$ cat src/rtl/cpu_pkg.sv
// Shared CPU definitions: opcode constants, default widths and the byte-select state.
package cpu_pkg;

    localparam int unsigned DATA_W_DEF = 8;
    localparam int unsigned ADDR_W_DEF = 13;
    localparam int unsigned OPC_W      = 3;

    typedef enum logic [OPC_W-1:0] {
        HLT = 3'b000,
        SKZ = 3'b001,
        ADD = 3'b010,
        AND = 3'b011,
        XOR = 3'b100,
        LDA = 3'b101,
        STA = 3'b110,
        JMP = 3'b111
    } opcode_t;

    // Which half of the instruction the next captured byte fills.
    typedef enum logic {
        BYTE_HIGH = 1'b0,
        BYTE_LOW  = 1'b1
    } byte_sel_t;

endpackage

$ cat src/rtl/cpu_fetch_unit_if.sv
// Control/data bundle between the CPU controller (master) and the fetch unit (slave).
interface cpu_fetch_unit_if #(
    parameter int unsigned DATA_W = cpu_pkg::DATA_W_DEF,
    parameter int unsigned ADDR_W = cpu_pkg::ADDR_W_DEF
);
    logic [DATA_W-1:0] data_in;
    logic              rd;
    logic              load_ir;
    logic              inc_pc;
    logic              load_pc;
    logic              halt;
    logic              fetch;
    logic [2:0]        opcode;
    logic [ADDR_W-1:0] ir_addr;
    logic [ADDR_W-1:0] pc;
    logic [ADDR_W-1:0] addr;
    logic              ir_valid;
    logic              pc_overflow;

    modport master (
        output data_in, rd, load_ir, inc_pc, load_pc, halt, fetch,
        input  opcode, ir_addr, pc, addr, ir_valid, pc_overflow
    );

    modport slave (
        input  data_in, rd, load_ir, inc_pc, load_pc, halt, fetch,
        output opcode, ir_addr, pc, addr, ir_valid, pc_overflow
    );
endinterface

$ cat src/rtl/cpu_pc_counter.sv
// Program counter with halt > load > increment priority.
// Optional sticky wrap trap enabled by CPU_FETCH_PC_WRAP_TRAP_EN.
module cpu_pc_counter #(
    parameter int unsigned ADDR_W   = cpu_pkg::ADDR_W_DEF,
    parameter int unsigned RESET_PC = 0
) (
    input  logic              clk,
    input  logic              rst,
    input  logic              halt,
    input  logic              load_pc,
    input  logic              inc_pc,
    input  logic [ADDR_W-1:0] load_val,
    output logic [ADDR_W-1:0] pc,
    output logic              pc_overflow
);
    localparam logic [ADDR_W-1:0] PC_MAX  = '1;
    localparam logic [ADDR_W-1:0] PC_INIT = ADDR_W'(RESET_PC);

    logic [ADDR_W-1:0] pc_next;

`ifdef CPU_FETCH_PC_WRAP_TRAP_EN
    logic ovf;
    logic ovf_next;

    always_ff @(posedge clk or posedge rst) begin
        if (rst) begin
            pc  <= PC_INIT;
            ovf <= 1'b0;
        end else begin
            pc  <= pc_next;
            ovf <= ovf_next;
        end
    end

    // Increment at the top of memory saturates and raises the sticky trap.
    always_comb begin
        pc_next  = pc;
        ovf_next = ovf;
        if (!halt) begin
            if (load_pc) begin
                pc_next = load_val;
            end else if (inc_pc && !ovf) begin
                if (pc == PC_MAX) begin
                    ovf_next = 1'b1;
                end else begin
                    pc_next = pc + ADDR_W'(1);
                end
            end
        end
    end

    assign pc_overflow = ovf;
`else
    always_ff @(posedge clk or posedge rst) begin
        if (rst) begin
            pc <= PC_INIT;
        end else begin
            pc <= pc_next;
        end
    end

    // Plain modulo-2^ADDR_W increment.
    always_comb begin
        pc_next = pc;
        if (!halt) begin
            if (load_pc) begin
                pc_next = load_val;
            end else if (inc_pc) begin
                pc_next = pc + ADDR_W'(1);
            end
        end
    end

    assign pc_overflow = 1'b0;
`endif

endmodule

$ cat src/rtl/cpu_fetch_unit.sv
// Fetch unit: assembles 16-bit instructions from two byte reads, owns the PC and the address mux.
// Optional PC wrap trap: CPU_FETCH_PC_WRAP_TRAP_EN (see cpu_pc_counter).
module cpu_fetch_unit
    import cpu_pkg::*;
#(
    parameter int unsigned DATA_W   = DATA_W_DEF,
    parameter int unsigned ADDR_W   = ADDR_W_DEF,
    parameter int unsigned RESET_PC = 0
) (
    input logic             clk,
    input logic             rst,
    cpu_fetch_unit_if.slave bus
);
    localparam int unsigned IR_W = 2 * DATA_W;

    byte_sel_t         state;
    byte_sel_t         state_next;
    logic [IR_W-1:0]   ir;
    logic [IR_W-1:0]   ir_next;
    logic              ir_valid;
    logic              ir_valid_next;
    logic              fetch_q;
    logic              capture;
    logic              abort;
    logic [ADDR_W-1:0] pc;
    logic              pc_overflow;

    assign capture = bus.load_ir & bus.rd;
    assign abort   = fetch_q & ~bus.fetch;

    always_ff @(posedge clk or posedge rst) begin
        if (rst) begin
            state    <= BYTE_HIGH;
            ir       <= '0;
            ir_valid <= 1'b0;
            fetch_q  <= 1'b0;
        end else begin
            state    <= state_next;
            ir       <= ir_next;
            ir_valid <= ir_valid_next;
            fetch_q  <= bus.fetch;
        end
    end

    // Byte assembly; halt freezes the IR and the byte selector.
    always_comb begin
        state_next    = state;
        ir_next       = ir;
        ir_valid_next = ir_valid;
        if (!bus.halt) begin
            case (state)
                BYTE_HIGH: begin
                    if (capture) begin
                        ir_next[IR_W-1:DATA_W] = bus.data_in;
                        ir_valid_next          = 1'b0;
                        state_next             = BYTE_LOW;
                    end
                end
                BYTE_LOW: begin
                    if (abort) begin
                        ir_valid_next = 1'b0;
                        state_next    = BYTE_HIGH;
                    end else if (capture) begin
                        ir_next[DATA_W-1:0] = bus.data_in;
                        ir_valid_next       = 1'b1;
                        state_next          = BYTE_HIGH;
                    end
                end
                default: state_next = BYTE_HIGH;
            endcase
        end
    end

    cpu_pc_counter #(
        .ADDR_W   (ADDR_W),
        .RESET_PC (RESET_PC)
    ) u_pc (
        .clk         (clk),
        .rst         (rst),
        .halt        (bus.halt),
        .load_pc     (bus.load_pc),
        .inc_pc      (bus.inc_pc),
        .load_val    (ir[ADDR_W-1:0]),
        .pc          (pc),
        .pc_overflow (pc_overflow)
    );

    assign bus.opcode      = ir[IR_W-1 -: 3];
    assign bus.ir_addr     = ir[ADDR_W-1:0];
    assign bus.ir_valid    = ir_valid;
    assign bus.pc          = pc;
    assign bus.pc_overflow = pc_overflow;
    assign bus.addr        = bus.fetch ? pc : ir[ADDR_W-1:0];

endmodule

$ cat src/flat_wrapper.sv
// flat-port wrapper written by rule: the top's interface ports become plain ports
module cpu_fetch_unit_flat import cpu_pkg::*;
#(
    parameter int unsigned DATA_W   = DATA_W_DEF,
    parameter int unsigned ADDR_W   = ADDR_W_DEF,
    parameter int unsigned RESET_PC = 0
)
  (clk, rst, bus_data_in, bus_rd, bus_load_ir, bus_inc_pc, bus_load_pc, bus_halt, bus_fetch, bus_opcode, bus_ir_addr, bus_pc, bus_addr, bus_ir_valid, bus_pc_overflow);
  cpu_fetch_unit_if #(.DATA_W(DATA_W), .ADDR_W(ADDR_W)) bus_i ();
  input logic clk;
  input logic rst;
  input wire logic [$bits(bus_i.data_in)-1:0] bus_data_in;
  input wire logic [$bits(bus_i.rd)-1:0] bus_rd;
  input wire logic [$bits(bus_i.load_ir)-1:0] bus_load_ir;
  input wire logic [$bits(bus_i.inc_pc)-1:0] bus_inc_pc;
  input wire logic [$bits(bus_i.load_pc)-1:0] bus_load_pc;
  input wire logic [$bits(bus_i.halt)-1:0] bus_halt;
  input wire logic [$bits(bus_i.fetch)-1:0] bus_fetch;
  output wire logic [$bits(bus_i.opcode)-1:0] bus_opcode;
  output wire logic [$bits(bus_i.ir_addr)-1:0] bus_ir_addr;
  output wire logic [$bits(bus_i.pc)-1:0] bus_pc;
  output wire logic [$bits(bus_i.addr)-1:0] bus_addr;
  output wire logic [$bits(bus_i.ir_valid)-1:0] bus_ir_valid;
  output wire logic [$bits(bus_i.pc_overflow)-1:0] bus_pc_overflow;
  assign bus_i.data_in = bus_data_in;
  assign bus_i.rd = bus_rd;
  assign bus_i.load_ir = bus_load_ir;
  assign bus_i.inc_pc = bus_inc_pc;
  assign bus_i.load_pc = bus_load_pc;
  assign bus_i.halt = bus_halt;
  assign bus_i.fetch = bus_fetch;
  assign bus_opcode = bus_i.opcode;
  assign bus_ir_addr = bus_i.ir_addr;
  assign bus_pc = bus_i.pc;
  assign bus_addr = bus_i.addr;
  assign bus_ir_valid = bus_i.ir_valid;
  assign bus_pc_overflow = bus_i.pc_overflow;
  cpu_fetch_unit #(.DATA_W(DATA_W), .ADDR_W(ADDR_W), .RESET_PC(RESET_PC)) u_core (.clk(clk), .rst(rst), .bus(bus_i));
endmodule
$ cat config.mk
export PLATFORM = asap7
export DESIGN_NAME = cpu_fetch_unit_flat
export DESIGN_NICKNAME = d
export VERILOG_FILES = /design/src/rtl/cpu_pkg.sv /design/src/rtl/cpu_fetch_unit_if.sv /design/src/rtl/cpu_pc_counter.sv /design/src/rtl/cpu_fetch_unit.sv /design/src/flat_wrapper.sv
export SDC_FILE = /design/constraint.sdc
export NUM_CORES = 1
export LEC_CHECK = 0
export ABC_CLOCK_PERIOD_IN_PS = 230
export BUFFER_PORTS_ARGS = -buffer_cell BUFx2_ASAP7_75t_R
export CORE_MARGIN = 1
export CORE_UTILIZATION = 25
export CORNER = BC
export CTS_CLUSTER_SIZE = 30
export DETAILED_ROUTE_END_ITERATION = 7
export GPL_TIMING_DRIVEN = 0
export PLACE_DENSITY = 0.45
export SYNTH_ARGS = -nofsm -noshare
export SYNTH_HDL_FRONTEND = slang
export SYNTH_HIERARCHICAL = 1
export SYNTH_MINIMUM_KEEP_SIZE = 0
export SYNTH_SLANG_ARGS = --single-unit
$ cat constraint.sdc
# times in ps, capacitances in fF
create_clock -name clk -period 230 [get_ports clk]
set_input_delay 34.5 -clock clk [delete_from_list [all_inputs] [get_ports clk]]
set_output_delay 34.5 -clock clk [all_outputs]
set_load 1 [all_outputs]
==> out/metrics.yaml, run 1 <==
run_status:
  status: "completed"
yosys:
  synth_cell_types: 27
  synth_area_leader_cell: "DFFASRHQNx1"
  yosys_most_used_dff: "DFFASRHQNx1"
  netlist_top_cells_count: "INVx1 (40), DFFASRHQNx1 (32), AO21x1 (27), OA21x2 (22), NOR2x1 (20)"
  ys_warn_count: 34
  synth_top_area_share_pct: 41.8
  synth_area_um2: 29.0
  syn-instance-count: 224
  ys_ff_latch: 32
  ys_async_sr_fraction_pct: 100
  yosysMostFrequentCell: "INVx1"
  seq_area_frac_synth_pct: 41.8
  postSynthAreaPerCell_um2: 0.129
  synthTopCellsByArea: "DFFASRHQNx1 (42%), AO21x1 (8.1%), OA21x2 (7.7%), INVx1 (6.0%), NOR2x1 (6.0%)"
power_and_ir_drop:
  p_per_area_nw_per_um2: 24800
  vdd_drop_max_mv: 5.53
  p_leak_nw: 16.3
  power_w: 0.000938
timing:
  fin_crit_sh_pct: 81.3
  tightest_slew_ps: 121
  setup-violations-final: 0
  max_slew_margin_pct: 62.1
  setup_tns_ps: 0
  final.setup.worst_slack_ps: 43.0
  drv_slew: 0
  rsz0062_at_grt: "no"
  fin_skew_ps: 2.38
  max_freq_ghz: 5.35
  hold_viol: 0
  period_minus_slack_ps: 187
critical_path:
  startpoint: "bus_fetch"
  critPathBufInv: 5
  crit_top_cell: "BUFx2"
  rr_endpoint: "u_core/u_pc/pc[11]$_DFFE_PP0P_"
  cp-end-kind: "output port"
  rr_worst_depth: 4
  crit_arrival_ps: 153
  required_ps: 196
  r2r-start: "u_core/u_pc/pc[5]$_DFFE_PP0P_"
  critPathSlowestCell: "BUFx2"
  crit_chain: "BUFx2 > BUFx2 > BUFx6f > BUFx2 > NOR2x1 > AO21x1 > BUFx2"
  path_delay_family: "buffers and inverters"
  cpPeakStageDelay_ps: 29
  worstSetupPathType: "in2out"
  critPathMaxFanout: 10
  r2r_setup_slack_ps: 48
  critPathLaunchType: "input pin"
floorplanning:
  num_rows: 39
  ios: 60
  die-height_um: 12.8
  die_area_um2: 163
  die_width_um: 12.8
  core_um2: 113
  start_util_pct: 25.8
placement:
  post_dp_cell_area_um2: 36.8
  io_buffer_count: 58
  gp_congestion: 0.536
  dpl.hpwl_um: 633
  dp_worst_setup_slack_ps: 49.8
final_layout:
  antenna_cells: 0
  finalNetCount: 336
  finish.instance_area_um2: 37.8
  areaGrowthSynthToFinish_pct: 30.3
  drive_gt1_share_pct: 34.9
  final.fill_count: 629
hold_path:
  hp-class: "in2reg"
  min_to: "u_core/fetch_q$_DFF_PP0_"
  worstHoldStart: "bus_fetch"
  whs_path_depth: 2
route:
  drtPass1Iterations: 6
  route.detailed.drc: 0
  wl_um: 817
  dr.first_iter.drc_count: 74
  m2_length_um: 334
  wire_per_inst_um: 2.05
  dr_wl_m4_um: 64
  postRouteAntennaNets: 0
  num_vias: 2508
  via_per_inst: 6.29
  dr_wl_m3_um: 395
grt:
  grt_max_degree: 20
  grt_use_total_pct: 6.08
  grt_pass1_wl_um: 1250
  overflow: 0
  grt_pass1_vias: 2317
clock_tree:
  post-cts-setup-buffers: 0
  cts_root_buffer: "BUFx4"
  cts_max_level: 2
  cts_tree: "built"
  cts_buffers: 5
  path_clk_slew_ps: 16
  ctsHoldBuffers: 1
  cts_resized: 0
  clk_latency_ps: 41
  cts_num_sinks: 32
  clk_path_buf_depth: 2
flow_run:
  maxCapViolCount: 0
power breakdown:
group          switching [W]  internal (W)
combinational       0.000202      0.000212
sequential         0.0000636      0.000292
clock              0.0000790     0.0000890
total               0.000344      0.000593
per-layer routing:
metal  up-vias  GRT usage [%]  share of wire, %
M7           -              0                 0
M6           0              0                 0
M5           0           1.45               2.8
M4          36           2.06               7.8
M3         140           11.9                48
M2        1389           14.2                41
M1         943              -                 -
registers in the layout, indices dropped and copies added (netlist names):
| signal | count |
|---|---|
| u_core/fetch_q | 1 |
| u_core/u_pc/pc | 13 |
| u_core/state | 1 |
| u_core/bus.ir_valid | 1 |
| u_core/ir | 16 |
final cells by class:
cell class                      count  area, um^2  share of cell area (%)
Tie cell                           33        1.44                    3.82
Multi-Input combinational cell    132        13.6                    36.1
Clock inverter                      1      0.0729                   0.193
Timing Repair Buffer               59        4.30                    11.4
Clock buffer                        7       0.816                    2.16
Inverter                           41        1.81                    4.79
Buffer                             16        1.28                    3.40
Sequential cell                    32        12.1                    32.1
Tap cell                           78        2.27                    6.02
cells by family after synthesis:
| family | after synthesis | share of synthesized area [%] |
|---|---|---|
| buf+inv | 57 | 10.7 |
| compound gates | 75 | 27.2 |
| flops | 32 | 41.8 |
| other cells | 3 | 0.452 |
| simple gates | 57 | 19.8 |
worst register-to-register path: stages (launching register included):
cell and delay, ps:
DFFASRHQNx1 58, OR5x1 49, OR5x1 36, AO21x1 17
AOI22x1 10
stage by stage:
step / util [%] / hold WS [ps] / cells
2_1_floorplan: - / 24.5 / 254
3_3_place_gp: 32.7 / 37.7 / 390
3_5_place_dp: 32.7 / 37.8 / 390
4_1_cts: 33.6 / 3.90 / 399
5_1_grt: 33.6 / 2.65 / 399
6_report: 33.6 / 5.23 / 399
how the worst max path moves through the flow:
stage | endpoint | slack (ps) | depth (start not counted)
2_1_floorplan | u_core/u_pc/pc[11]$_DFFE_PP0P_ | 59 | 4
6_report | bus_addr[2] | 43 | 7
5_1_grt | bus_addr[2] | 38 | 7
4_1_cts | bus_addr[1] | 43 | 7
3_3_place_gp | u_core/u_pc/pc[11]$_DFFE_PP0P_ | 50 | 4
3_5_place_dp | u_core/u_pc/pc[11]$_DFFE_PP0P_ | 50 | 4
cell usage in the layout, fill, tap and decap left out, drive strengths merged, types with 2 or more instances in the layout:
| master | instances |
|---|---|
| AND3 | 2 |
| AO21 | 27 |
| AO22 | 12 |
| AO32 | 5 |
| AOI22 | 2 |
| BUF | 82 |
| DFFASRHQN | 32 |
| INV | 42 |
| NAND2 | 2 |
| NOR2 | 20 |
| OA21 | 22 |
| OAI21 | 5 |
| OR3 | 5 |
| OR4 | 11 |
| OR5 | 13 |
| TIEHI | 32 |
(Power assumes the default switching activity.)
==> inputs of run 2 (changes only) <==
--- a/config.mk
+++ b/config.mk
@@ -5,7 +5,7 @@
 export SDC_FILE = /design/constraint.sdc
 export NUM_CORES = 1
 export LEC_CHECK = 0
-export ABC_CLOCK_PERIOD_IN_PS = 230
+export ABC_CLOCK_PERIOD_IN_PS = 190
 export BUFFER_PORTS_ARGS = -buffer_cell BUFx2_ASAP7_75t_R
 export CORE_MARGIN = 1
 export CORE_UTILIZATION = 25
==> constraint.sdc (replaced) <==
# times in ps, capacitances in fF
create_clock -name clk -period 190 [get_ports clk]
set_input_delay 28.5 -clock clk [delete_from_list [all_inputs] [get_ports clk]]
set_output_delay 28.5 -clock clk [all_outputs]
set_load 1 [all_outputs]
==> run 2 against run 1 <==
  * Count of clock-buffer cells in the layout stayed put
  * Register-to-register slack worse by 41 ps
  * Sequential share of layout area fell by 0.062 points
  * Combinational power rose by 21%
  * Largest cell class unchanged
  * Largest power group unchanged
==> out/metrics.yaml, run 2 (same netlist as run 1, synthesis figures left out) <==
run_status:
  status: "completed"
placement:
  post_dp_cell_area_um2: 36.8
  gp_congestion: 0.536
  io_buffer_count: 58
  dpl.hpwl_um: 633
  place_inst: 390
critical_path:
  r2r_setup_slack_ps: 7
  crit_chain: "OR5x1 > OR5x1 > AO21x1 > AOI22x1"
  worstSetupPathType: "reg2reg"
  critPathLaunchType: "flop"
  critPathMaxFanout: 7
  rr_worst_depth: 4
  r2r-start: "u_core/u_pc/pc[5]$_DFFE_PP0P_"
  required_ps: 217
  rr_endpoint: "u_core/u_pc/pc[11]$_DFFE_PP0P_"
  crit_arrival_ps: 211
  crit_top_cell: "OR5x1"
  cp-end-kind: "flop"
  critPathSlowestCell: "DFFASRHQNx1"
  cpPeakStageDelay_ps: 58
power_and_ir_drop:
  p_per_area_nw_per_um2: 30000
  vdd_drop_max_mv: 6.67
  p_leak_nw: 16.3
final_layout:
  areaGrowthSynthToFinish_pct: 30.5
  reg_top3: "u_core/ir x16, u_core/u_pc/pc x13"
  final_core_util_pct: 33.6
  largest_reg_flops: 16
  most-common-layout-cells: "BUFx2 (73), INVx1 (40), DFFASRHQNx1 (32), TIEHIx1 (32), AO21x1 (27)"
  drive_gt1_share_pct: 35.1
  finish.instance_area_um2: 37.8
  final_common_cell: "BUFx2"
  finalNetCount: 337
  antenna_cells: 0
  instances_no_fill: 400
  regMostFlops: "u_core/ir"
timing:
  max_freq_ghz: 5.45
  rsz0062_at_grt: "no"
  drv_slew: 0
  period_minus_slack_ps: 183
  max_slew_margin_pct: 62.0
  setup_tns_ps: 0
  tightest_slew_ps: 121
  setup-violations-final: 0
  fin_crit_sh_pct: 96.5
  hold_viol: 0
  fin_skew_ps: 2.36
floorplanning:
  num_rows: 39
  die-height_um: 12.8
  die_width_um: 12.8
  core_um2: 113
  start_util_pct: 25.8
  ios: 60
  die_area_um2: 163
grt:
  overflow: 0
  grt_use_total_pct: 6.08
  grt_max_degree: 20
  grt_pass1_wl_um: 1250
  grt_pass1_vias: 2318
route:
  drtPass1Iterations: 4
  postRouteAntennaNets: 0
  route.detailed.drc: 0
  wire_per_inst_um: 2.03
  num_vias: 2512
  via_per_inst: 6.28
  dr.first_iter.drc_count: 51
  wl_um: 813
clock_tree:
  clk_latency_ps: 41
  cts_tree: "built"
  post-cts-setup-buffers: 0
  cts_num_sinks: 32
  cts_buffers: 5
  cts_max_level: 2
  clk_path_buf_depth: 2
  path_clk_slew_ps: 16
  cts_root_buffer: "BUFx4"
  cts_resized: 0
hold_path:
  hp-class: "in2async"
flow_run:
  maxCapViolCount: 0
==> run 2: worst max path at each step <==
stage	from	end	cells past startpoint
after floorplan	u_core/u_pc/pc[5]$_DFFE_PP0P_	u_core/u_pc/pc[11]$_DFFE_PP0P_	4
after global placement	u_core/u_pc/pc[5]$_DFFE_PP0P_	u_core/u_pc/pc[11]$_DFFE_PP0P_	4
after detailed placement	u_core/u_pc/pc[5]$_DFFE_PP0P_	u_core/u_pc/pc[11]$_DFFE_PP0P_	4
after CTS	u_core/u_pc/pc[5]$_DFFE_PP0P_	u_core/u_pc/pc[11]$_DFFE_PP0P_	4
after global routing	u_core/u_pc/pc[5]$_DFFE_PP0P_	u_core/u_pc/pc[11]$_DFFE_PP0P_	4
final	u_core/u_pc/pc[5]$_DFFE_PP0P_	u_core/u_pc/pc[11]$_DFFE_PP0P_	4
==> run 2: final cells by class <==
cell class | instances | area [um^2]
tie cells | 33 | 1.44
well taps | 78 | 2.27
fillers | 628 | 74.7
flip-flops and latches | 32 | 12.1
repair buffers | 60 | 4.37
clock inverters | 1 | 0.0729
multi-input cells | 132 | 13.6
inverters | 41 | 1.81
plain buffers | 16 | 1.28
clock buffers | 7 | 0.816
==> run 2: what timing repair did <==
action                                  CTS  global route
endpoints found under the setup margin    0             0
hold buffers                              2             0
endpoints found under the hold margin     1             0
==> run 2: layer usage <==
metal,vias to the layer above,track usage [%],wire [um]
M1,945,-,-
M2,1395,14.2,337
M3,135,11.9,391
M6,0,0,0
M4,37,2.06,61
M5,0,1.45,24
M7,-,0,0
==> run 2: report_power, final <==
group | switching [W] | internal [W]
clock | 0.0000947 | 0.000108
sequential | 0.0000768 | 0.000354
combinational | 0.000244 | 0.000257
==> run 2: stage by stage <==
step	hold slack (ps)	total power [W]	setup slack, ps
detailed placement	31.8	0.000942	9.81
CTS	8.27	0.00114	7.39
global route	8.22	0.00118	3.14
floorplan	18.5	0.000752	18.8
global placement	31.7	0.000942	9.91
finish	7.09	0.00113	6.62
==> run 2: critical path: cells and delay by family (launching register included) <==
kind / cells / cell delay, ps
AO/OA/AOI/OAI: 2 / 27
AND/OR/NAND/NOR: 2 / 84
flip-flops: 1 / 58
